This run uses the ASAP7 PDK with modified .lib files. The gates' delay, capacitance and power values were changed, so the results differ from those of the original ASAP7. The other PDK files (.lef, .gds, wire RC) are unchanged.

===== src/rtl/fifo_write_arbiter_if.sv =====
// Write-port bundle shared by the requesters, the arbiter and the downstream FIFO.
// The master side is the arbiter itself; the slave side is the requesters plus the FIFO.
interface fifo_write_arbiter_if #(
  parameter int NUM_REQ    = 4,
  parameter int DATA_WIDTH = 32
);
  localparam int GW = $clog2(NUM_REQ);

  logic [NUM_REQ-1:0]            req_valid;
  logic [NUM_REQ*DATA_WIDTH-1:0] req_data;
  logic [NUM_REQ-1:0]            req_last;
  logic [NUM_REQ-1:0]            req_ready;
  logic                          fifo_full;
  logic                          fifo_almost_full;
  logic                          fifo_wr_en;
  logic [DATA_WIDTH-1:0]         fifo_wr_data;
  logic [GW-1:0]                 grant_id;
  logic                          busy;

  modport master (
    input  req_valid, req_data, req_last, fifo_full, fifo_almost_full,
    output req_ready, fifo_wr_en, fifo_wr_data, grant_id, busy
  );

  modport slave (
    output req_valid, req_data, req_last, fifo_full, fifo_almost_full,
    input  req_ready, fifo_wr_en, fifo_wr_data, grant_id, busy
  );
endinterface


===== src/rtl/fifo_write_arbiter.sv =====
// Round-robin arbiter funnelling NUM_REQ beat streams into one FIFO write port.
// A grant lasts until a last beat or MAX_BURST beats; the write to the FIFO is registered.
module fifo_write_arbiter #(
  parameter int NUM_REQ    = 4,
  parameter int DATA_WIDTH = 32,
  parameter int MAX_BURST  = 16
) (
  input  logic                 clk,
  input  logic                 rst_n,
  fifo_write_arbiter_if.master bus
);
  localparam int GW = $clog2(NUM_REQ);
  localparam int CW = $clog2(MAX_BURST + 1);

  typedef enum logic {IDLE, BURST} state_t;

  state_t                state_q, state_d;
  logic [GW-1:0]         grant_q, grant_d;
  logic [GW-1:0]         rr_q, rr_d;
  logic [CW-1:0]         cnt_q, cnt_d;
  logic                  wr_en_q, wr_en_d;
  logic [DATA_WIDTH-1:0] wr_data_q, wr_data_d;

  logic [DATA_WIDTH-1:0] req_data_arr [NUM_REQ];
  logic [NUM_REQ-1:0]    rot_valid;
  logic [GW-1:0]         offset;
  logic [GW:0]           sel_sum;
  logic [GW-1:0]         sel_id;
  logic [GW-1:0]         next_rr;
  logic                  can_write;
  logic                  accept;
  logic                  release_now;

  // Registered write leaves one beat in flight, so almost_full must stop the next accept.
  assign can_write = ~bus.fifo_full & ~bus.fifo_almost_full;

  for (genvar gi = 0; gi < NUM_REQ; gi++) begin : g_req
    assign req_data_arr[gi]  = bus.req_data[gi*DATA_WIDTH +: DATA_WIDTH];
    assign bus.req_ready[gi] = (state_q == BURST) && (grant_q == GW'(gi)) && can_write;
  end

  // Rotate valids so bit 0 is rr_q, take the lowest set bit, then undo the rotation.
  always_comb begin
    rot_valid = NUM_REQ'({bus.req_valid, bus.req_valid} >> rr_q);
    offset    = '0;
    for (int i = NUM_REQ - 1; i >= 0; i--) begin
      if (rot_valid[i]) offset = GW'(i);
    end
    sel_sum = {1'b0, rr_q} + {1'b0, offset};
    if (sel_sum >= (GW+1)'(NUM_REQ)) sel_sum = sel_sum - (GW+1)'(NUM_REQ);
    sel_id = GW'(sel_sum);
  end

  assign next_rr     = (grant_q == GW'(NUM_REQ - 1)) ? '0 : grant_q + 1'b1;
  assign accept      = (state_q == BURST) && bus.req_valid[grant_q] && can_write;
  assign release_now = bus.req_last[grant_q] || ((cnt_q + 1'b1) == CW'(MAX_BURST));

  always_comb begin
    state_d   = state_q;
    grant_d   = grant_q;
    rr_d      = rr_q;
    cnt_d     = cnt_q;
    wr_en_d   = 1'b0;
    wr_data_d = wr_data_q;
    case (state_q)
      IDLE: begin
        if (|bus.req_valid) begin
          grant_d = sel_id;
          cnt_d   = '0;
          state_d = BURST;
        end
      end
      BURST: begin
        if (accept) begin
          wr_en_d   = 1'b1;
          wr_data_d = req_data_arr[grant_q];
          cnt_d     = cnt_q + 1'b1;
          if (release_now) begin
            state_d = IDLE;
            rr_d    = next_rr;
          end
        end
      end
      default: state_d = IDLE;
    endcase
  end

  always_ff @(posedge clk) begin
    if (!rst_n) begin
      state_q   <= IDLE;
      grant_q   <= '0;
      rr_q      <= '0;
      cnt_q     <= '0;
      wr_en_q   <= 1'b0;
      wr_data_q <= '0;
    end else begin
      state_q   <= state_d;
      grant_q   <= grant_d;
      rr_q      <= rr_d;
      cnt_q     <= cnt_d;
      wr_en_q   <= wr_en_d;
      wr_data_q <= wr_data_d;
    end
  end

  assign bus.fifo_wr_en   = wr_en_q;
  assign bus.fifo_wr_data = wr_data_q;
  assign bus.grant_id     = grant_q;
  assign bus.busy         = (state_q == BURST);
endmodule

===== src/flat_wrapper.sv =====
// flat-port wrapper written by rule: the top's interface ports become plain ports
module fifo_write_arbiter_flat 
#(
  parameter int NUM_REQ    = 4,
  parameter int DATA_WIDTH = 32,
  parameter int MAX_BURST  = 16
)
  (clk, rst_n, bus_req_valid, bus_req_data, bus_req_last, bus_fifo_full, bus_fifo_almost_full, bus_req_ready, bus_fifo_wr_en, bus_fifo_wr_data, bus_grant_id, bus_busy);
  fifo_write_arbiter_if #(.NUM_REQ(NUM_REQ), .DATA_WIDTH(DATA_WIDTH)) bus_i ();
  input  logic clk;
  input  logic rst_n;
  input wire logic [$bits(bus_i.req_valid)-1:0] bus_req_valid;
  input wire logic [$bits(bus_i.req_data)-1:0] bus_req_data;
  input wire logic [$bits(bus_i.req_last)-1:0] bus_req_last;
  input wire logic [$bits(bus_i.fifo_full)-1:0] bus_fifo_full;
  input wire logic [$bits(bus_i.fifo_almost_full)-1:0] bus_fifo_almost_full;
  output wire logic [$bits(bus_i.req_ready)-1:0] bus_req_ready;
  output wire logic [$bits(bus_i.fifo_wr_en)-1:0] bus_fifo_wr_en;
  output wire logic [$bits(bus_i.fifo_wr_data)-1:0] bus_fifo_wr_data;
  output wire logic [$bits(bus_i.grant_id)-1:0] bus_grant_id;
  output wire logic [$bits(bus_i.busy)-1:0] bus_busy;
  assign bus_i.req_valid = bus_req_valid;
  assign bus_i.req_data = bus_req_data;
  assign bus_i.req_last = bus_req_last;
  assign bus_i.fifo_full = bus_fifo_full;
  assign bus_i.fifo_almost_full = bus_fifo_almost_full;
  assign bus_req_ready = bus_i.req_ready;
  assign bus_fifo_wr_en = bus_i.fifo_wr_en;
  assign bus_fifo_wr_data = bus_i.fifo_wr_data;
  assign bus_grant_id = bus_i.grant_id;
  assign bus_busy = bus_i.busy;
  fifo_write_arbiter #(.NUM_REQ(NUM_REQ), .DATA_WIDTH(DATA_WIDTH), .MAX_BURST(MAX_BURST)) u_core (.clk(clk), .rst_n(rst_n), .bus(bus_i));
endmodule

===== config.mk =====
export PLATFORM = asap7
export DESIGN_NAME = fifo_write_arbiter_flat
export DESIGN_NICKNAME = d
export VERILOG_FILES = /design/src/rtl/fifo_write_arbiter_if.sv /design/src/rtl/fifo_write_arbiter.sv /design/src/flat_wrapper.sv
export SDC_FILE = /design/constraint.sdc
export NUM_CORES = 1
export LEC_CHECK = 0
export ABC_CLOCK_PERIOD_IN_PS = 320
export BC_NLDM_LIB_FILES = /design/modified/asap7sc7p5t_AO_RVT_FF_nldm_211120.lib /design/modified/asap7sc7p5t_INVBUF_RVT_FF_nldm_220122.lib /design/modified/asap7sc7p5t_OA_RVT_FF_nldm_211120.lib /design/modified/asap7sc7p5t_SIMPLE_RVT_FF_nldm_211120.lib /design/modified/asap7sc7p5t_SEQ_RVT_FF_nldm_220123.lib
export BUFFER_PORTS_ARGS = -buffer_cell BUFx2_ASAP7_75t_R
export CORE_MARGIN = 0.75
export CORE_UTILIZATION = 30
export CORNER = BC
export DETAILED_ROUTE_END_ITERATION = 8
export GPL_TIMING_DRIVEN = 0
export PLACE_DENSITY_LB_ADDON = 0.12
export SLEW_MARGIN = 10
export SYNTH_ARGS = -nofsm -noshare
export SYNTH_HDL_FRONTEND = slang
export SYNTH_SLANG_ARGS = --single-unit

===== constraint.sdc =====
# times in ps, capacitances in fF
create_clock -name clk -period 320 [get_ports clk]
set_input_delay 48 -clock clk [delete_from_list [all_inputs] [get_ports clk]]
set_output_delay 48 -clock clk [all_outputs]
set_load 0.5 [all_outputs]

===== asap7_excerpts/config.mk =====
# From asap7/config.mk (excerpt)
# A value set with ?= is a default, which the design's own settings replace.
export DONT_USE_CELLS          = *x1p*_ASAP7* *xp*_ASAP7*
export DONT_USE_CELLS          += SDF* ICG*
export IO_PLACER_H             ?= M4
export IO_PLACER_V             ?= M5
export MIN_ROUTING_LAYER       ?= M2
export MIN_CLK_ROUTING_LAYER   ?= M4
export MAX_ROUTING_LAYER       ?= M7

===== asap7_excerpts/tech.lef =====
# From asap7/lef/asap7_tech_1x_201209.lef (excerpt)
LAYER M1
  TYPE ROUTING ;
  DIRECTION VERTICAL ;
  PITCH 0.036 ;
  WIDTH 0.018 ;
END M1
LAYER M2
  TYPE ROUTING ;
  DIRECTION HORIZONTAL ;
  WIDTH 0.018 ;
  PITCH 0.045 0.036 ;
END M2
LAYER M3
  TYPE ROUTING ;
  DIRECTION VERTICAL ;
  PITCH 0.036 ;
  WIDTH 0.018 ;
END M3
LAYER M4
  TYPE ROUTING ;
  DIRECTION HORIZONTAL ;
  PITCH 0.048 ;
  WIDTH 0.024 ;
END M4
LAYER M5
  TYPE ROUTING ;
  DIRECTION VERTICAL ;
  PITCH 0.048 ;
  WIDTH 0.024 ;
END M5
LAYER M6
  TYPE ROUTING ;
  DIRECTION HORIZONTAL ;
  PITCH 0.064 ;
  WIDTH 0.032 ;
END M6
LAYER M7
  TYPE ROUTING ;
  DIRECTION VERTICAL ;
  PITCH 0.064 ;
  WIDTH 0.032 ;
  TYPE ROUTING ;
  DIRECTION VERTICAL ;
END M7
# From asap7/lef/asap7sc7p5t_28_R_1x_220121a.lef (excerpt)
SITE asap7sc7p5t
  CLASS CORE ;
  SIZE 0.054 BY 0.270 ;
END asap7sc7p5t

===== asap7_excerpts/setRC.tcl =====
# From asap7/setRC.tcl (excerpt)
# kohm/um and fF/um, for estimates until the routed wires are extracted.
set_layer_rc -layer M2 -resistance 4.62311E-02 -capacitance 1.84542E-01
set_layer_rc -layer M3 -resistance 3.63251E-02 -capacitance 1.53955E-01
set_layer_rc -layer M4 -resistance 2.03083E-02 -capacitance 1.89434E-01
set_layer_rc -layer M5 -resistance 1.93005E-02 -capacitance 1.71593E-01
set_layer_rc -layer M6 -resistance 1.18619E-02 -capacitance 1.76146E-01
set_layer_rc -layer M7 -resistance 1.25311E-02 -capacitance 1.47030E-01
set_wire_rc -signal -resistance 3.23151E-02 -capacitance 1.73323E-01
set_wire_rc -clock -resistance 5.13971E-02 -capacitance 1.44549E-01

===== asap7_excerpts/modified/cells.lib =====
/* modified .lib (not the original values) */
/* Excerpt of the modified library that the flow read. It holds, for a selection of cell families,
   the type with the most total area after synthesis (run 1). Some cells of the worst setup path
   after layout (run 1) are included. Delay tables are given for some arcs of that path, cut to the
   rows and columns near its slews and loads. The other tables are samples, cut to their first index
   points. Units and nominal conditions, the same in each file, are given once. Everything else is
   left out. */
/* /design/modified/asap7sc7p5t_AO_RVT_FF_nldm_211120.lib (modified) */
library (asap7sc7p5t_AO_RVT_FF_nldm_211120) {
  delay_model : table_lookup;
  capacitive_load_unit (1,ff);
  leakage_power_unit : "1pW";
  time_unit : "1ps";
  voltage_unit : "1V";
  nom_voltage : 0.77;
  lu_table_template (delay_template_7x7_x1) {
    variable_1 : input_net_transition;
    variable_2 : total_output_net_capacitance;
  }
  power_lut_template (power_template_7x7_x1) {
    variable_1 : input_transition_time;
    variable_2 : total_output_net_capacitance;
  }
  cell (AO21x1_ASAP7_75t_R) {
    area : 0.08748;
    leakage_power () {
      value : 34.4463;
    }
    pin (Y) {
      direction : output;
      function : "(A1 * A2) + (B)";
      max_capacitance : 46.08;
      timing () {
        related_pin : "A1";
        timing_sense : positive_unate;
        timing_type : combinational;
        cell_rise (delay_template_7x7_x1) {
          index_1 ("5, 10, 20");
          index_2 ("0.72, 1.44");
          values ( \
            "9.10607, 10.7859", \
            "9.75446, 11.4371", \
            "10.828, 12.5414" \
          );
        }
      }
      internal_power () {
        related_pin : "B";
        when : "(!A1 * !A2)";
        rise_power (power_template_7x7_x1) {
          index_1 ("5, 10");
          index_2 ("0.72, 1.44");
          values ( \
            "0.0921766, 0.096513", \
            "0.0877507, 0.091319" \
          );
        }
      }
    }
    pin (A1) {
      direction : input;
      capacitance : 0.76261;
    }
    pin (A2) {
      direction : input;
      capacitance : 0.780033;
    }
    pin (B) {
      direction : input;
      capacitance : 0.780389;
    }
  }
}
/* /design/modified/asap7sc7p5t_INVBUF_RVT_FF_nldm_220122.lib (modified) */
library (asap7sc7p5t_INVBUF_RVT_FF_nldm_211120) {
  lu_table_template (delay_template_7x7_x1) {
    variable_1 : input_net_transition;
    variable_2 : total_output_net_capacitance;
  }
  cell (BUFx2_ASAP7_75t_R) {
    area : 0.0729;
    leakage_power () {
      value : 59.1454;
    }
    pin (Y) {
      direction : output;
      function : "A";
      max_capacitance : 92.16;
      timing () {
        related_pin : "A";
        timing_sense : positive_unate;
        timing_type : combinational;
        cell_rise (delay_template_7x7_x1) {
          index_1 ("10, 20, 40, 80");
          index_2 ("1.44, 2.88, 5.76, 11.52, 23.04");
          values ( \
            "13.5125, 15.681, 19.5384, 26.8315, 41.1671", \
            "16.0812, 18.2362, 22.0838, 29.3758, 43.7217", \
            "19.5686, 21.793, 25.6533, 33.0149, 47.367", \
            "24.0677, 26.4154, 30.3659, 37.673, 52.1125" \
          );
        }
      }
    }
    pin (A) {
      direction : input;
      capacitance : 0.594353;
    }
  }
  cell (BUFx3_ASAP7_75t_R) {
    area : 0.08748;
    pin (Y) {
      direction : output;
      function : "A";
      max_capacitance : 92.16;
      timing () {
        related_pin : "A";
        timing_sense : positive_unate;
        timing_type : combinational;
        cell_rise (delay_template_7x7_x1) {
          index_1 ("20, 40");
          index_2 ("2.88, 5.76, 11.52");
          values ( \
            "16.4453, 19.1707, 24.119", \
            "19.8608, 22.6169, 27.6519" \
          );
        }
        cell_fall (delay_template_7x7_x1) {
          index_1 ("20, 40");
          index_2 ("5.76, 11.52");
          values ( \
            "19.9242, 24.4479", \
            "24.4669, 29.0796" \
          );
        }
      }
    }
    pin (A) {
      direction : input;
      capacitance : 0.714318;
    }
  }
  cell (INVx1_ASAP7_75t_R) {
    area : 0.04374;
    leakage_power () {
      value : 26.4191;
    }
    pin (Y) {
      direction : output;
      function : "!A";
      max_capacitance : 46.08;
      timing () {
        related_pin : "A";
        timing_sense : negative_unate;
        timing_type : combinational;
        cell_rise (delay_template_7x7_x1) {
          index_1 ("20, 40, 80");
          index_2 ("2.88, 5.76");
          values ( \
            "12.6987, 18.7055", \
            "16.9382, 24.1808", \
            "22.8002, 32.5506" \
          );
        }
      }
    }
    pin (A) {
      direction : input;
      capacitance : 0.786273;
    }
  }
}
/* /design/modified/asap7sc7p5t_OA_RVT_FF_nldm_211120.lib (modified) */
library (asap7sc7p5t_OA_RVT_FF_nldm_211120) {
  lu_table_template (delay_template_7x7_x1) {
    variable_1 : input_net_transition;
    variable_2 : total_output_net_capacitance;
  }
  cell (OA211x2_ASAP7_75t_R) {
    area : 0.11664;
    leakage_power () {
      value : 63.7246;
    }
    pin (Y) {
      direction : output;
      function : "(A1 * B * C) + (A2 * B * C)";
      max_capacitance : 92.16;
      timing () {
        related_pin : "A1";
        timing_sense : positive_unate;
        timing_type : combinational;
        cell_rise (delay_template_7x7_x1) {
          index_1 ("5, 10, 20");
          index_2 ("1.44, 2.88");
          values ( \
            "23.618, 27.1371", \
            "25.35, 28.7523", \
            "28.6848, 32.1697" \
          );
        }
      }
    }
    pin (A1) {
      direction : input;
      capacitance : 0.654811;
    }
    pin (A2) {
      direction : input;
      capacitance : 0.690207;
    }
    pin (B) {
      direction : input;
      capacitance : 0.528791;
    }
    pin (C) {
      direction : input;
      capacitance : 0.541186;
    }
  }
}
/* /design/modified/asap7sc7p5t_SIMPLE_RVT_FF_nldm_211120.lib (modified) */
library (asap7sc7p5t_SIMPLE_RVT_FF_nldm_250407) {
  lu_table_template (delay_template_7x7) {
    variable_1 : input_net_transition;
    variable_2 : total_output_net_capacitance;
  }
  power_lut_template (power_template_7x7) {
    variable_1 : input_transition_time;
    variable_2 : total_output_net_capacitance;
  }
  cell (AND2x2_ASAP7_75t_R) {
    area : 0.08748;
    cell_leakage_power : 75.8533;
    leakage_power () {
      value : 75.8533;
    }
    pin (Y) {
      direction : output;
      function : "(A * B)";
      max_capacitance : 92.16;
      internal_power () {
        related_pin : "B";
        rise_power (power_template_7x7) {
          index_1 ("5, 10, 20");
          index_2 ("1.44, 2.88, 5.76");
          values ( \
            "0.606348, 0.626596, 0.646085", \
            "0.597179, 0.614878, 0.636339", \
            "0.585641, 0.596588, 0.619576" \
          );
        }
      }
    }
    pin (A) {
      direction : input;
      capacitance : 0.63339;
    }
    pin (B) {
      direction : input;
      capacitance : 0.646252;
    }
  }
  cell (AND3x1_ASAP7_75t_R) {
    area : 0.08748;
    pin (Y) {
      direction : output;
      function : "(A * B * C)";
      max_capacitance : 46.08;
      timing () {
        related_pin : "B";
        timing_sense : positive_unate;
        timing_type : combinational;
        cell_rise (delay_template_7x7) {
          index_1 ("20, 40, 80");
          index_2 ("0.72, 1.44");
          values ( \
            "22.9078, 25.9631", \
            "26.067, 29.2048", \
            "30.692, 33.8921" \
          );
        }
      }
    }
    pin (A) {
      direction : input;
      capacitance : 0.731721;
    }
    pin (B) {
      direction : input;
      capacitance : 0.685941;
    }
    pin (C) {
      direction : input;
      capacitance : 0.722867;
    }
  }
  cell (NAND2x1_ASAP7_75t_R) {
    area : 0.08748;
    cell_leakage_power : 60.6089;
    leakage_power () {
      value : 60.6089;
    }
    pin (Y) {
      direction : output;
      function : "(!A) + (!B)";
      max_capacitance : 46.08;
      timing () {
        related_pin : "A";
        timing_sense : negative_unate;
        timing_type : combinational;
        cell_rise (delay_template_7x7) {
          index_1 ("5, 10, 20");
          index_2 ("0.72, 1.44");
          values ( \
            "6.7468, 8.48876", \
            "8.17276, 9.92513", \
            "10.696, 12.7811" \
          );
        }
      }
    }
    pin (A) {
      direction : input;
      capacitance : 1.54294;
    }
    pin (B) {
      direction : input;
      capacitance : 1.54519;
    }
  }
  cell (NOR2x1_ASAP7_75t_R) {
    area : 0.08748;
    cell_leakage_power : 20.1841;
    leakage_power () {
      value : 20.1841;
    }
    pin (Y) {
      direction : output;
      function : "(!A * !B)";
      max_capacitance : 46.08;
      timing () {
        related_pin : "A";
        timing_sense : negative_unate;
        timing_type : combinational;
        cell_rise (delay_template_7x7) {
          index_1 ("5, 10");
          index_2 ("0.72, 1.44");
          values ( \
            "5.28561, 6.75721", \
            "6.23502, 7.75359" \
          );
        }
      }
    }
    pin (A) {
      direction : input;
      capacitance : 1.32912;
    }
    pin (B) {
      direction : input;
      capacitance : 1.34711;
    }
  }
  cell (OR2x2_ASAP7_75t_R) {
    area : 0.08748;
    cell_leakage_power : 83.3032;
    leakage_power () {
      value : 83.3032;
    }
    pin (Y) {
      direction : output;
      function : "(A) + (B)";
      max_capacitance : 92.16;
      timing () {
        related_pin : "A";
        timing_sense : positive_unate;
        timing_type : combinational;
        cell_rise (delay_template_7x7) {
          index_1 ("5, 10");
          index_2 ("1.44, 2.88, 5.76");
          values ( \
            "11.5698, 13.4776, 16.8408", \
            "12.834, 14.7368, 18.1063" \
          );
        }
      }
    }
    pin (A) {
      direction : input;
      capacitance : 0.562637;
    }
    pin (B) {
      direction : input;
      capacitance : 0.560601;
    }
  }
  cell (XOR2x2_ASAP7_75t_R) {
    area : 0.16038;
    cell_leakage_power : 107.25;
    leakage_power () {
      value : 107.25;
    }
    pin (Y) {
      direction : output;
      function : "(A * !B) + (!A * B)";
      max_capacitance : 92.16;
      timing () {
        related_pin : "A";
        timing_sense : non_unate;
        timing_type : combinational;
        cell_rise (delay_template_7x7) {
          index_1 ("5, 10");
          index_2 ("1.44, 2.88");
          values ( \
            "19.9503, 22.183", \
            "21.2175, 23.4539" \
          );
        }
      }
    }
    pin (A) {
      direction : input;
      capacitance : 1.39416;
    }
    pin (B) {
      direction : input;
      capacitance : 1.51444;
    }
  }
}
/* /design/modified/asap7sc7p5t_SEQ_RVT_FF_nldm_220123.lib (modified) */
library (asap7sc7p5t_SEQ_RVT_FF_nldm_220123) {
  lu_table_template (delay_template_7x7) {
    variable_1 : input_net_transition;
    variable_2 : total_output_net_capacitance;
  }
  power_lut_template (passive_power_template_7x1) {
    variable_1 : input_transition_time;
  }
  cell (DFFHQNx1_ASAP7_75t_R) {
    area : 0.2916;
    leakage_power () {
      value : 90.4188;
    }
    pin (QN) {
      direction : output;
      function : "IQN";
      max_capacitance : 46.08;
      timing () {
        related_pin : "CLK";
        timing_sense : non_unate;
        timing_type : rising_edge;
        cell_fall (delay_template_7x7) {
          index_1 ("20, 40");
          index_2 ("1.44, 2.88, 5.76");
          values ( \
            "27.2225, 31.1473, 37.1734", \
            "29.8889, 33.8129, 39.8388" \
          );
        }
      }
    }
    pin (CLK) {
      direction : input;
      capacitance : 0.662953;
      internal_power () {
        when : "(!D * !QN)";
        fall_power (passive_power_template_7x1) {
          index_1 ("5, 10, 20");
          values ( \
            "0.781034, 0.774729, 0.769118" \
          );
        }
      }
    }
    pin (D) {
      direction : input;
      capacitance : 0.789114;
    }
    ff (IQN,IQNN) {
      clocked_on : "CLK";
      next_state : "!D";
    }
  }
}

Results with the modified .lib:
# Use of the excerpt's cells after synthesis (run 1)
# synth_cell_usage
lib_cell	count	total_area_um2
DFFHQNx1	43	12.539
AND2x2	68	5.949
AO21x1	67	5.861
OA211x2	39	4.549
OR2x2	37	3.237
NAND2x1	35	3.062
INVx1	46	2.012
BUFx2	26	1.895
AND3x1	7	0.612
BUFx3	7	0.612
XOR2x2	2	0.321
NOR2x1	3	0.262
other types (12)	59	6.488
total	439	47.400

# Worst setup path after layout (run 1), arc by arc
# Extracted parasitics: loads include the wires, and delays are computed at the effective capacitance, not at the whole load.
# layout_path_start
path_kind	register -> output
launch_clock_arrival_ps	41.0
# layout_arcs
lib_cell	pins	edge_in_out	input_wire_delay_ps	input_transition_ps	load_cap_fF	arc_delay_ps
DFFHQNx1	CLK -> QN	rise -> fall	0.0	20.5	5.76	36.7
BUFx3	A -> Y	fall -> fall	0.4	27.3	8.94	23.1
INVx1	A -> Y	fall -> rise	2.5	20.2	3.59	14.1
BUFx2	A -> Y	rise -> rise	0.2	20.3	9.34	26.0
BUFx3	A -> Y	rise -> rise	0.7	30.6	9.88	23.6
AND3x1	B -> Y	rise -> rise	1.1	23.6	0.65	23.2
BUFx2	A -> Y	rise -> rise	0.1	10.5	0.66	12.5
# layout_capture
arrival_time_ps	205.1
required_ps	272.0
path_slack_ps	66.9

Results with the modified .lib:
==> results of run 1 <==
## where the power goes
part           internal, W  switching [W]  total [W]
logic             0.000131       0.000107   0.000238
clock network    0.0000397      0.0000801   0.000120
registers         0.000230     0.00000930   0.000239
total             0.000400       0.000197   0.000597
## registers in the layout, indices dropped and copies added, names as in the netlist
| name | count |
|---|---|
| u_core.bus.busy | 1 |
| u_core.rr_q | 2 |
| u_core.bus.fifo_wr_en | 1 |
| u_core.bus.grant_id | 2 |
| u_core.cnt_q | 5 |
| u_core.bus.fifo_wr_data | 32 |
## layer usage
metal  share of wire [%]  vias to the layer above
M1                     -                     1825
M2                    41                     2149
M3                    43                      281
M4                    12                       80
M5                   4.7                        0
M6                     0                        0
M7                     0                        -
## layout by cell type, fill, tap and decap left out, types with 35 or more instances in the layout
cell / instances
OA21x2_ASAP7_75t_R: 37
DFFHQNx1_ASAP7_75t_R: 43
AND2x2_ASAP7_75t_R: 68
INVx1_ASAP7_75t_R: 46
AO21x1_ASAP7_75t_R: 67
OR2x2_ASAP7_75t_R: 37
OA211x2_ASAP7_75t_R: 39
BUFx2_ASAP7_75t_R: 205
NAND2x1_ASAP7_75t_R: 35
## logic make-up (layout without fill, tap and decap cells)
| logic type | count (synthesis) | after routing | share of synthesized area [%] |
|---|---|---|---|
| simple gates | 158 | 158 | 29.2 |
| compound gates | 154 | 154 | 33.1 |
| buf+inv | 82 | 268 | 10.6 |
| flops | 43 | 43 | 26.5 |
| xor+xnor | 2 | 2 | 0.677 |
## through the flow
| step | power (W) | cell area, um2 | instances | setup slack [ps] | hold slack, ps |
|---|---|---|---|---|---|
| global route | 0.000619 | 63.9 | 717 | 57.6 | 41.2 |
| CTS | 0.000602 | 63.9 | 717 | 65.9 | 39.5 |
| finish | 0.000597 | 63.9 | 717 | 66.9 | 40.4 |
| floorplan | 0.000426 | 47.4 | 439 | 132 | 39.9 |
| global placement | 0.000487 | 63.1 | 710 | 102 | 40.8 |
| detailed placement | 0.000488 | 63.1 | 710 | 101 | 41.3 |
## worst max path at each step
stage / endpoint / slack (ps) / cells after the start
after floorplan: u_core.bus.fifo_wr_data[10]$_SDFFE_PN0P_ / 132 / 7
after global placement: u_core.bus.fifo_wr_data[31]$_SDFFE_PN0P_ / 102 / 8
after detailed placement: u_core.bus.fifo_wr_data[12]$_SDFFE_PN0P_ / 101 / 8
after CTS: bus_req_ready[1] / 66 / 6
after global routing: bus_req_ready[1] / 58 / 6
final: bus_req_ready[1] / 67 / 6
## cells in the mapped netlist
cell,n,area share (%)
AOI21x1_ASAP7_75t_R,1,0.25
AO21x1_ASAP7_75t_R,67,12
AND2x2_ASAP7_75t_R,68,13
INVx1_ASAP7_75t_R,46,4.2
NOR2x1_ASAP7_75t_R,3,0.55
OAI21x1_ASAP7_75t_R,4,0.98
OR3x1_ASAP7_75t_R,7,1.3
OR4x1_ASAP7_75t_R,1,0.22
BUFx3_ASAP7_75t_R,7,1.3
DFFHQNx1_ASAP7_75t_R,43,26
OA21x2_ASAP7_75t_R,37,8.0
AO32x1_ASAP7_75t_R,1,0.25
AND3x1_ASAP7_75t_R,7,1.3
AOI221x1_ASAP7_75t_R,1,0.43
AO221x1_ASAP7_75t_R,3,0.92
BUFx6f_ASAP7_75t_R,1,0.31
OR2x2_ASAP7_75t_R,37,6.8
OA211x2_ASAP7_75t_R,39,9.6
BUFx2_ASAP7_75t_R,26,4.0
NAND2x1_ASAP7_75t_R,35,6.5
BUFx12f_ASAP7_75t_R,1,0.55
INVx3_ASAP7_75t_R,1,0.15
AOI211x1_ASAP7_75t_R,1,0.37
XOR2x2_ASAP7_75t_R,2,0.68
## final cells by class
class	count	area (um2)	share of cell area, %
multi-input cells	314	29.9	46.8
repair buffers	179	13.0	20.4
flip-flops and latches	43	12.5	19.6
plain buffers	35	2.92	4.57
well taps	92	2.68	4.20
inverters	47	2.08	3.26
clock buffers	6	0.656	1.03
clock inverters	1	0.0729	0.114
## worst max-delay path, cell delays in order (launching register included)
cell and delay [ps]:
DFFHQNx1_ASAP7_75t_R 37, BUFx3_ASAP7_75t_R 23, INVx1_ASAP7_75t_R 14, BUFx2_ASAP7_75t_R 26
BUFx3_ASAP7_75t_R 24, AND3x1_ASAP7_75t_R 23, BUFx2_ASAP7_75t_R 12
==> reports/summary.txt, run 1 <==
STA
----------------------------------------------------------------------------------
Relative slew slack                                                          86.6%
Hold violation total from the final report                                       0
Total negative setup slack                                                    0 ps
Final Cycle Share                                                            79.1%
Final Skew                                                                 2.85 ps
Setup repair after global routing missed its margin                          false
Highest achievable clock rate                                             3950 MHz
Tightest Pin Transition                                                    42.7 ps
Final max-slew violation count                                                   0
Final setup violation count                                                      0
Post-layout minimum cycle time                                              253 ps

GLOBAL ROUTING
----------------------------------------------------------------------------------
Vias in the first global route                                                4506
Global routing usage on M3                                                   15.3%
Global-route wire length before repair                                     2.05 mm
Overall track demand over capacity in global routing                         8.12%
M2 track utilization from global routing                                     18.2%
Total overflow reported by the global router                                     0
GRT busiest layer                                                               M2
Pin count of the biggest net entering global routing                            13
M4 demand-to-capacity share in global routing                                3.74%

DRT
----------------------------------------------------------------------------------
Routed wire length on M4                                                    152 um
Wire length on M2                                                           538 um
Number of iterations in the first detailed-routing pass                          3
Drt first-iter violations                                                       87
Post-detailed-route wirelength per cell                                    1.83 um
Via count normalized by instance count                                        6.05
Routed wire length                                                         1.31 mm
Count of nets left with antenna violations after detail routing                  0
Routed length on M3                                                         560 um
Total DRC errors in the routed layout                                            0
Via Count                                                                     4335

DIE
----------------------------------------------------------------------------------
Core Area                                                                  156 um2
Number of top-level pins                                                       180
DIE HEIGHT                                                                 14.1 um
Row count                                                                       46
Initial standard-cell utilization of the core                                30.5%
Total die area                                                             198 um2
Die X                                                                      14.1 um

WORST SETUP PATH
----------------------------------------------------------------------------------
Reg-to-reg endpoint                                                   u_core.bus.fifo_wr_data[15]$_SDFFE_PN0P_
Setup slack of the most critical reg-to-reg path                            123 ps
Critical path class                                                        reg2out
Kind of start point of the critical path                                      flop
Worst R2R Start                                                       u_core.bus.grant_id[0]$_SDFFE_PN0P_
Kind of end point of the critical path                                  output pin
Data arrival at the endpoint of the critical path                           205 ps
Count of cells along the worst register-to-register path                         7
Critical Path Start                                                   u_core.bus.grant_id[0]$_SDFFE_PN0P_
Data required time of the worst path                                        272 ps
Peak fanout along the critical path                                             10

FINISH
----------------------------------------------------------------------------------
Filler instances                                                               872
Fin util                                                                     41.0%
# nets final                                                                   765
Signed area change from the synthesized netlist to the final layout          34.7%
Diode insertion count for antenna repair                                         0
Fraction of layout instances using a drive strength above 1                  64.8%

WORST HOLD PATH
----------------------------------------------------------------------------------
WHS Path Cells                                                                   4
Path category of the worst min-delay check                                  in2reg
Hold EP                                                               u_core.bus.grant_id[0]$_SDFFE_PN0P_
HP Start                                                              bus_req_valid[3]

SYNTH
----------------------------------------------------------------------------------
Sequential fraction of the synthesis area                                    26.5%
FF+latch count, synth                                                           43
Yosys synthesis warning count                                                    1
Gate count after technology mapping                                            439
Synthesized Nets                                                               579
Synth Cell Area                                                           47.4 um2
Avg Synthesized Cell Area                                                0.108 um2
Post-synthesis cell type count                                                  24

CLOCK NETWORK
----------------------------------------------------------------------------------
Number of hold buffers added after cts                                           0
Clock latency of the later-clocked register in the worst-skew pair           41 ps
Clock-pin slew on the worst setup and hold paths                             21 ps
Number of clock buffers inserted by TritonCTS                                    5
Number of clock sinks seen by CTS                                               43
Worst-case clock buffer depth                                                    2
H-tree levels                                                                    2
Number of setup buffers added after CTS                                          0
Clock tree from TritonCTS                                                    built
Post-CTS Resized                                                                 0
Clk root buf                                                          BUFx4_ASAP7_75t_R

PWR
----------------------------------------------------------------------------------
LEAKAGE                                                                    29.4 nW
PwrDens                                                                9350 mW/mm2
IR drop worst, VDD                                                         2330 uV

PLACED DESIGN
----------------------------------------------------------------------------------
Port Buf Inserts                                                               179
Gp weighted congestion                                                       0.567
Post-detailed-placement half-perimeter wirelength                          1.04 mm

FLOW RUN
----------------------------------------------------------------------------------
Max-Cap Viols                                                                    0

OUTCOME
----------------------------------------------------------------------------------
Status                                                                finished, final reports clean

No activity file was read; power rests on OpenSTA's default activity.
==> run 2, diff against run 1 <==
--- a/config.mk
+++ b/config.mk
@@ -5,7 +5,7 @@
 export SDC_FILE = /design/constraint.sdc
 export NUM_CORES = 1
 export LEC_CHECK = 0
-export ABC_CLOCK_PERIOD_IN_PS = 320
+export ABC_CLOCK_PERIOD_IN_PS = 222
 export BC_NLDM_LIB_FILES = /design/modified/asap7sc7p5t_AO_RVT_FF_nldm_211120.lib /design/modified/asap7sc7p5t_INVBUF_RVT_FF_nldm_220122.lib /design/modified/asap7sc7p5t_OA_RVT_FF_nldm_211120.lib /design/modified/asap7sc7p5t_SIMPLE_RVT_FF_nldm_211120.lib /design/modified/asap7sc7p5t_SEQ_RVT_FF_nldm_220123.lib
 export BUFFER_PORTS_ARGS = -buffer_cell BUFx2_ASAP7_75t_R
 export CORE_MARGIN = 0.75
==> constraint.sdc (replaced) <==
# times in ps, capacitances in fF
create_clock -name clk -period 222 [get_ports clk]
set_input_delay 33.3 -clock clk [delete_from_list [all_inputs] [get_ports clk]]
set_output_delay 33.3 -clock clk [all_outputs]
set_load 0.5 [all_outputs]
Results with the modified .lib:
==> run 2 against run 1 <==
  * Combinational power rose by 45%
  * Final cell count shrank 0.14%
  * Die area did not move
  * Critical path type unchanged
==> reports/summary.txt, run 2 (synthesis results as in run 1) <==
OUTCOME
-------------------------------------------------------------------------------------
Status                                                                   finished, final reports clean

DIE
-------------------------------------------------------------------------------------
Die X                                                                         14.1 um
DIE HEIGHT                                                                    14.1 um
Number of top-level pins                                                          180
Core Area                                                                     156 um2
Initial standard-cell utilization of the core                                   30.5%
Total die area                                                                198 um2
Row count                                                                          46

GLOBAL ROUTING
-------------------------------------------------------------------------------------
Overall track demand over capacity in global routing                            8.12%
Global-route wire length before repair                                        2.05 mm
Vias in the first global route                                                   4499
Pin count of the biggest net entering global routing                               20
Total overflow reported by the global router                                        0

PLACED DESIGN
-------------------------------------------------------------------------------------
Post-detailed-placement half-perimeter wirelength                             1.04 mm
Gp weighted congestion                                                          0.567
Port Buf Inserts                                                                  179
Total placed instance area                                                   63.1 um2
Number of placed instances with taps included                                     710

WORST SETUP PATH
-------------------------------------------------------------------------------------
Reg-to-reg endpoint                                                      u_core.cnt_q[2]$_SDFFE_PN0P_
Worst R2R Start                                                          u_core.bus.grant_id[1]$_SDFFE_PN0P_
Data arrival at the endpoint of the critical path                              177 ps
Data required time of the worst path                                           189 ps
Kind of start point of the critical path                                         flop
Setup slack of the most critical reg-to-reg path                                31 ps
Critical path class                                                           reg2out
Count of cells along the worst register-to-register path                            8
Kind of end point of the critical path                                     output pin
Peak fanout along the critical path                                                19

STA
-------------------------------------------------------------------------------------
Post-layout minimum cycle time                                                 210 ps
Highest achievable clock rate                                                4760 MHz
Hold violation total from the final report                                          0
Total negative setup slack                                                       0 ps
Worst hold margin                                                             26.9 ps
Setup repair after global routing missed its margin                             false
Final Cycle Share                                                               94.6%
Final max-slew violation count                                                      0
Tightest Pin Transition                                                       42.5 ps
Relative slew slack                                                             86.7%
Final setup violation count                                                         0
Final Skew                                                                    2.90 ps

FINISH
-------------------------------------------------------------------------------------
Area taken by flip-flops and latches                                         12.6 um2
Most frequent standard cell in the layout excluding fill and tap cells   BUFx2_ASAP7_75t_R
Cell area after layout                                                       63.9 um2
Signed area change from the synthesized netlist to the final layout             34.7%
Fraction of layout instances using a drive strength above 1                     64.9%
# nets final                                                                      764
Diode insertion count for antenna repair                                            0
Fin util                                                                        41.0%
Count of non-filler cells in the finished layout                                  716
Largest register FFs                                                               32
Top library cells by usage in the layout, fill and taps aside            BUFx2_ASAP7_75t_R, AND2x2_ASAP7_75t_R, AO21x1_ASAP7_75t_R
Filler instances                                                                  874
Combined area of the multi-input logic cells                                 29.9 um2

FLOW RUN
-------------------------------------------------------------------------------------
Max-Cap Viols                                                                       0

WORST HOLD PATH
-------------------------------------------------------------------------------------
WHS Path Cells                                                                      4
Hold EP                                                                  u_core.bus.grant_id[0]$_SDFFE_PN0P_
Path category of the worst min-delay check                                     in2reg
HP Start                                                                 bus_req_valid[3]

DRT
-------------------------------------------------------------------------------------
Via count normalized by instance count                                           5.99
Count of nets left with antenna violations after detail routing                     0
Routed wire length on M4                                                       150 um
Number of iterations in the first detailed-routing pass                             3
Drt first-iter violations                                                          74
Via Count                                                                        4287
Routed wire length                                                            1.31 mm
Total DRC errors in the routed layout                                               0
Post-detailed-route wirelength per cell                                       1.83 um
Wire length on M2                                                              534 um
Routed length on M3                                                            560 um

CLOCK NETWORK
-------------------------------------------------------------------------------------
Number of setup buffers added after CTS                                             0
Post-CTS Resized                                                                    2
Clock latency of the later-clocked register in the worst-skew pair              42 ps
Number of clock sinks seen by CTS                                                  43
H-tree levels                                                                       2
Clk root buf                                                             BUFx4_ASAP7_75t_R
Number of hold buffers added after cts                                              0
Worst-case clock buffer depth                                                       2
Number of clock buffers inserted by TritonCTS                                       5
Clock tree from TritonCTS                                                       built
Clock-pin slew on the worst setup and hold paths                                21 ps

PWR
-------------------------------------------------------------------------------------
PwrDens                                                                  13500 mW/mm2
LEAKAGE                                                                       29.4 nW
IR drop worst, VDD                                                            3340 uV

run 2: cell count changes in the layout (fill, tap and decap cells not counted), sizes merged:
cell | previous run | this run
BUF | 220 | 219
run 2: where the power goes:
part	leakage (nW)	switching (W)	internal [W]
combinational	24.8	0.000155	0.000189
sequential	4.26	0.0000134	0.000331
clock	0.387	0.000115	0.0000572
total	29.4	0.000283	0.000577
run 2: critical path: stages, from the launching register on:
cell	delay (ps)
DFFHQNx2_ASAP7_75t_R	37
BUFx3_ASAP7_75t_R	21
INVx1_ASAP7_75t_R	15
BUFx6f_ASAP7_75t_R	21
AND3x1_ASAP7_75t_R	23
BUFx2_ASAP7_75t_R	12
run 2: through the flow:
stage          power [W]  worst slack, ps
2_1_floorplan   0.000614             42.9
3_3_place_gp    0.000702             18.6
3_5_place_dp    0.000703             18.0
5_1_grt         0.000893             3.30
4_1_cts         0.000867             1.25
6_report        0.000861             11.9
run 2: final cells by class:
type | count | share of cell area (%)
repair buffers | 179 | 20.4
clock buffers | 6 | 1.03
clock inverters | 1 | 0.114
flip-flops and latches | 43 | 19.7
well taps | 92 | 4.20
multi-input cells | 314 | 46.8
plain buffers | 34 | 4.54
inverters | 47 | 3.26
run 2: how the worst max path moves through the flow:
| stage | startpoint | endpoint |
|---|---|---|
| global placement | bus_req_valid[2] | u_core.bus.fifo_wr_data[31]$_SDFFE_PN0P_ |
| floorplan | u_core.bus.grant_id[1]$_SDFFE_PN0P_ | u_core.bus.fifo_wr_data[10]$_SDFFE_PN0P_ |
| detailed placement | bus_req_valid[2] | u_core.bus.fifo_wr_data[12]$_SDFFE_PN0P_ |
| CTS | u_core.bus.grant_id[0]$_SDFFE_PN0P_ | bus_req_ready[1] |
| global route | u_core.bus.grant_id[0]$_SDFFE_PN0P_ | bus_req_ready[1] |
| finish | u_core.bus.grant_id[0]$_SDFFE_PN0P_ | bus_req_ready[1] |
run 2: routing by layer:
metal  GRT usage [%]  vias up  share of wire [%]
M1                 -     1823                  -
M2              18.2     2125                 41
M3              15.4      261                 43
M4              3.74       78                 11
M5              2.42        0                4.7
M6                 0        0                  0
M7                 0        -                  0
==> run 3, diff against run 2 <==
--- a/config.mk
+++ b/config.mk
@@ -14,6 +14,7 @@
 export DETAILED_ROUTE_END_ITERATION = 8
 export GPL_TIMING_DRIVEN = 0
 export PLACE_DENSITY_LB_ADDON = 0.12
+export SETUP_SLACK_MARGIN = 20.0
 export SLEW_MARGIN = 10
 export SYNTH_ARGS = -nofsm -noshare
 export SYNTH_HDL_FRONTEND = slang
Results with the modified .lib:
==> run 3 against run 2 <==
  * Die area unchanged
  * Design area up 0.78%
  * Routed wire length up 0.46%
  * Final cell count up 0.56%
  * Sequential share of layout area down 0.15 points
  * Flip-flop and latch count unchanged
  * Non-clock buffer count up 4
==> reports/summary.txt, run 3 (synthesis results as in run 1) <==
WORST SETUP PATH
-------------------------------------------------------------------------------------
Stage delay of the slowest cell on the critical path                            32 ps
Worst path most repeated cell                                            BUFx6f_ASAP7_75t_R
Critical path class                                                           reg2out
Data required time of the worst path                                           189 ps
Count of cells along the worst register-to-register path                            8
Data arrival at the endpoint of the critical path                              164 ps
Reg-to-reg endpoint                                                      u_core.bus.fifo_wr_data[10]$_SDFFE_PN0P_
Setup slack of the most critical reg-to-reg path                                26 ps
Worst R2R Start                                                          u_core.bus.grant_id[0]$_SDFFE_PN0P_
Buffers plus inverters on the worst setup path                                      5
Stages on the worst setup path                                                      6
Critical path's top delay family                                         buffers and inverters
Kind of start point of the critical path                                         flop
Kind of end point of the critical path                                     output pin
Critical path capture point                                              bus_req_ready[1]
Peak fanout along the critical path                                                10
Cell-by-cell listing of the critical path                                BUFx6f, INVx2, BUFx6f, BUFx6f, AND3x1, BUFx2
Critical Path Start                                                      u_core.bus.grant_id[0]$_SDFFE_PN0P_
Cell type of the slowest stage on the worst timing path                  DFFHQNx2_ASAP7_75t_R

DIE
-------------------------------------------------------------------------------------
Initial standard-cell utilization of the core                                   30.5%
Core Area                                                                     156 um2
DIE HEIGHT                                                                    14.1 um
Die X                                                                         14.1 um
Number of top-level pins                                                          180
Row count                                                                          46
Total die area                                                                198 um2

FINISH
-------------------------------------------------------------------------------------
Top library cells by usage in the layout, fill and taps aside            BUFx2_ASAP7_75t_R, AND2x2_ASAP7_75t_R, AO21x1_ASAP7_75t_R
Largest register FFs                                                               32
Most frequent standard cell in the layout excluding fill and tap cells   BUFx2_ASAP7_75t_R
Area taken by flip-flops and latches                                         12.6 um2
Signed area change from the synthesized netlist to the final layout             35.8%
# nets final                                                                      768
Filler instances                                                                  876
Diode insertion count for antenna repair                                            0
Combined area of the multi-input logic cells                                 29.9 um2
Fraction of layout instances using a drive strength above 1                     65.3%

STA
-------------------------------------------------------------------------------------
Highest achievable clock rate                                                5070 MHz
Final setup violation count                                                         0
Setup repair after global routing missed its margin                              true
Post-layout minimum cycle time                                                 197 ps
Final Skew                                                                    3.24 ps
Hold violation total from the final report                                          0
Final max-slew violation count                                                      0
Tightest Pin Transition                                                       42.1 ps
Relative slew slack                                                             86.8%
Final Cycle Share                                                               88.9%
Total negative setup slack                                                       0 ps
Worst hold margin                                                             26.4 ps

WORST HOLD PATH
-------------------------------------------------------------------------------------
Path category of the worst min-delay check                                     in2reg

FLOW RUN
-------------------------------------------------------------------------------------
Max-Cap Viols                                                                       0

CLOCK NETWORK
-------------------------------------------------------------------------------------
Number of hold buffers added after cts                                              0
Number of clock buffers inserted by TritonCTS                                       5
Number of clock sinks seen by CTS                                                  43
Worst-case clock buffer depth                                                       2
Clock tree from TritonCTS                                                       built
Clock latency of the later-clocked register in the worst-skew pair              41 ps
Clk root buf                                                             BUFx4_ASAP7_75t_R
H-tree levels                                                                       2
Clock-pin slew on the worst setup and hold paths                                21 ps

PWR
-------------------------------------------------------------------------------------
PwrDens                                                                  13500 mW/mm2
IR drop worst, VDD                                                            3350 uV
LEAKAGE                                                                       29.8 nW

DRT
-------------------------------------------------------------------------------------
Post-detailed-route wirelength per cell                                       1.82 um
Wire length on M2                                                              534 um
Number of iterations in the first detailed-routing pass                             2
Via Count                                                                        4329
Total DRC errors in the routed layout                                               0
Routed wire length on M4                                                       156 um
Routed length on M3                                                            560 um
Count of nets left with antenna violations after detail routing                     0
Drt first-iter violations                                                          66
Routed wire length                                                            1.31 mm
Via count normalized by instance count                                           6.01

GLOBAL ROUTING
-------------------------------------------------------------------------------------
Overall track demand over capacity in global routing                            8.11%
Global-route wire length before repair                                        2.05 mm
Vias in the first global route                                                   4513
Total overflow reported by the global router                                        0
Pin count of the biggest net entering global routing                               13

PLACED DESIGN
-------------------------------------------------------------------------------------
Port Buf Inserts                                                                  179
Post-detailed-placement half-perimeter wirelength                             1.04 mm
Gp weighted congestion                                                          0.567

OUTCOME
-------------------------------------------------------------------------------------
Status                                                                   finished, final reports clean

-- run 3: cell count changes in the layout (fill, tap and decap cells not counted) --
cell | previous run | this run
BUFx3_ASAP7_75t_R | 6 | 9
BUFx6f_ASAP7_75t_R | 3 | 5
BUFx2_ASAP7_75t_R | 204 | 203
INVx1_ASAP7_75t_R | 46 | 45
INVx2_ASAP7_75t_R | 0 | 1
-- run 3: how the worst min path moves through the flow --
stage                            startpoint                                   to  slack, ps  cells past startpoint
5_1_grt                    bus_req_valid[3]  u_core.bus.grant_id[0]$_SDFFE_PN0P_         28                      4
3_5_place_dp   u_core.cnt_q[2]$_SDFFE_PN0P_         u_core.cnt_q[2]$_SDFFE_PN0P_         41                      2
6_report                   bus_req_valid[3]  u_core.bus.grant_id[0]$_SDFFE_PN0P_         26                      4
3_3_place_gp   u_core.cnt_q[2]$_SDFFE_PN0P_         u_core.cnt_q[2]$_SDFFE_PN0P_         41                      2
4_1_cts                    bus_req_valid[3]  u_core.bus.grant_id[0]$_SDFFE_PN0P_         26                      4
2_1_floorplan  u_core.cnt_q[2]$_SDFFE_PN0P_         u_core.cnt_q[2]$_SDFFE_PN0P_         40                      2
-- run 3: cell type report --
type | instances | area share, %
Buffer | 35 | 4.85
Clock buffer | 6 | 1.02
Clock inverter | 1 | 0.113
Inverter | 47 | 3.26
Multi-Input combinational cell | 314 | 46.4
Sequential cell | 43 | 19.5
Tap cell | 92 | 4.17
Timing Repair Buffer | 182 | 20.7
-- run 3: timing repair --
action,4_1_cts,5_1_grt
setup endpoints to repair,4,3
pin swaps,0,0
endpoints found under the hold margin,0,0
setup buffers,1,2
gates resized for setup,9,1
-- run 3: layer usage --
layer,GRT usage (%),vias up,part of all wire [%]
M7,0,-,0
M6,0,0,0
M5,2.42,0,4.7
M4,3.74,78,12
M3,15.4,283,43
M2,18.1,2137,41
M1,-,1831,-
-- run 3: power breakdown --
| part | switching, W | internal [W] |
|---|---|---|
| Combinational | 0.000157 | 0.000193 |
| Clock | 0.000115 | 0.0000572 |
| Sequential | 0.0000125 | 0.000331 |
| Total | 0.000285 | 0.000581 |
-- run 3: tightest hold or removal path, delay by kind of cell --
| kind | cells | cell delay (ps) |
|---|---|---|
| buf+inv | 2 | 18 |
| compound gates | 2 | 24 |
-- run 3: stage by stage --
step                      cells  total power (W)  utilization (%)  instance area (um2)  setup WS, ps
final                       720         0.000866             41.4                 64.4          24.7
after CTS                   718         0.000871             41.2                 64.2          20.6
after global routing        720         0.000898             41.4                 64.4          18.8
after detailed placement    710         0.000703             40.6                 63.1          18.0
after floorplan             439         0.000614                -                 47.4          42.9
after global placement      710         0.000702             40.6                 63.1          18.6
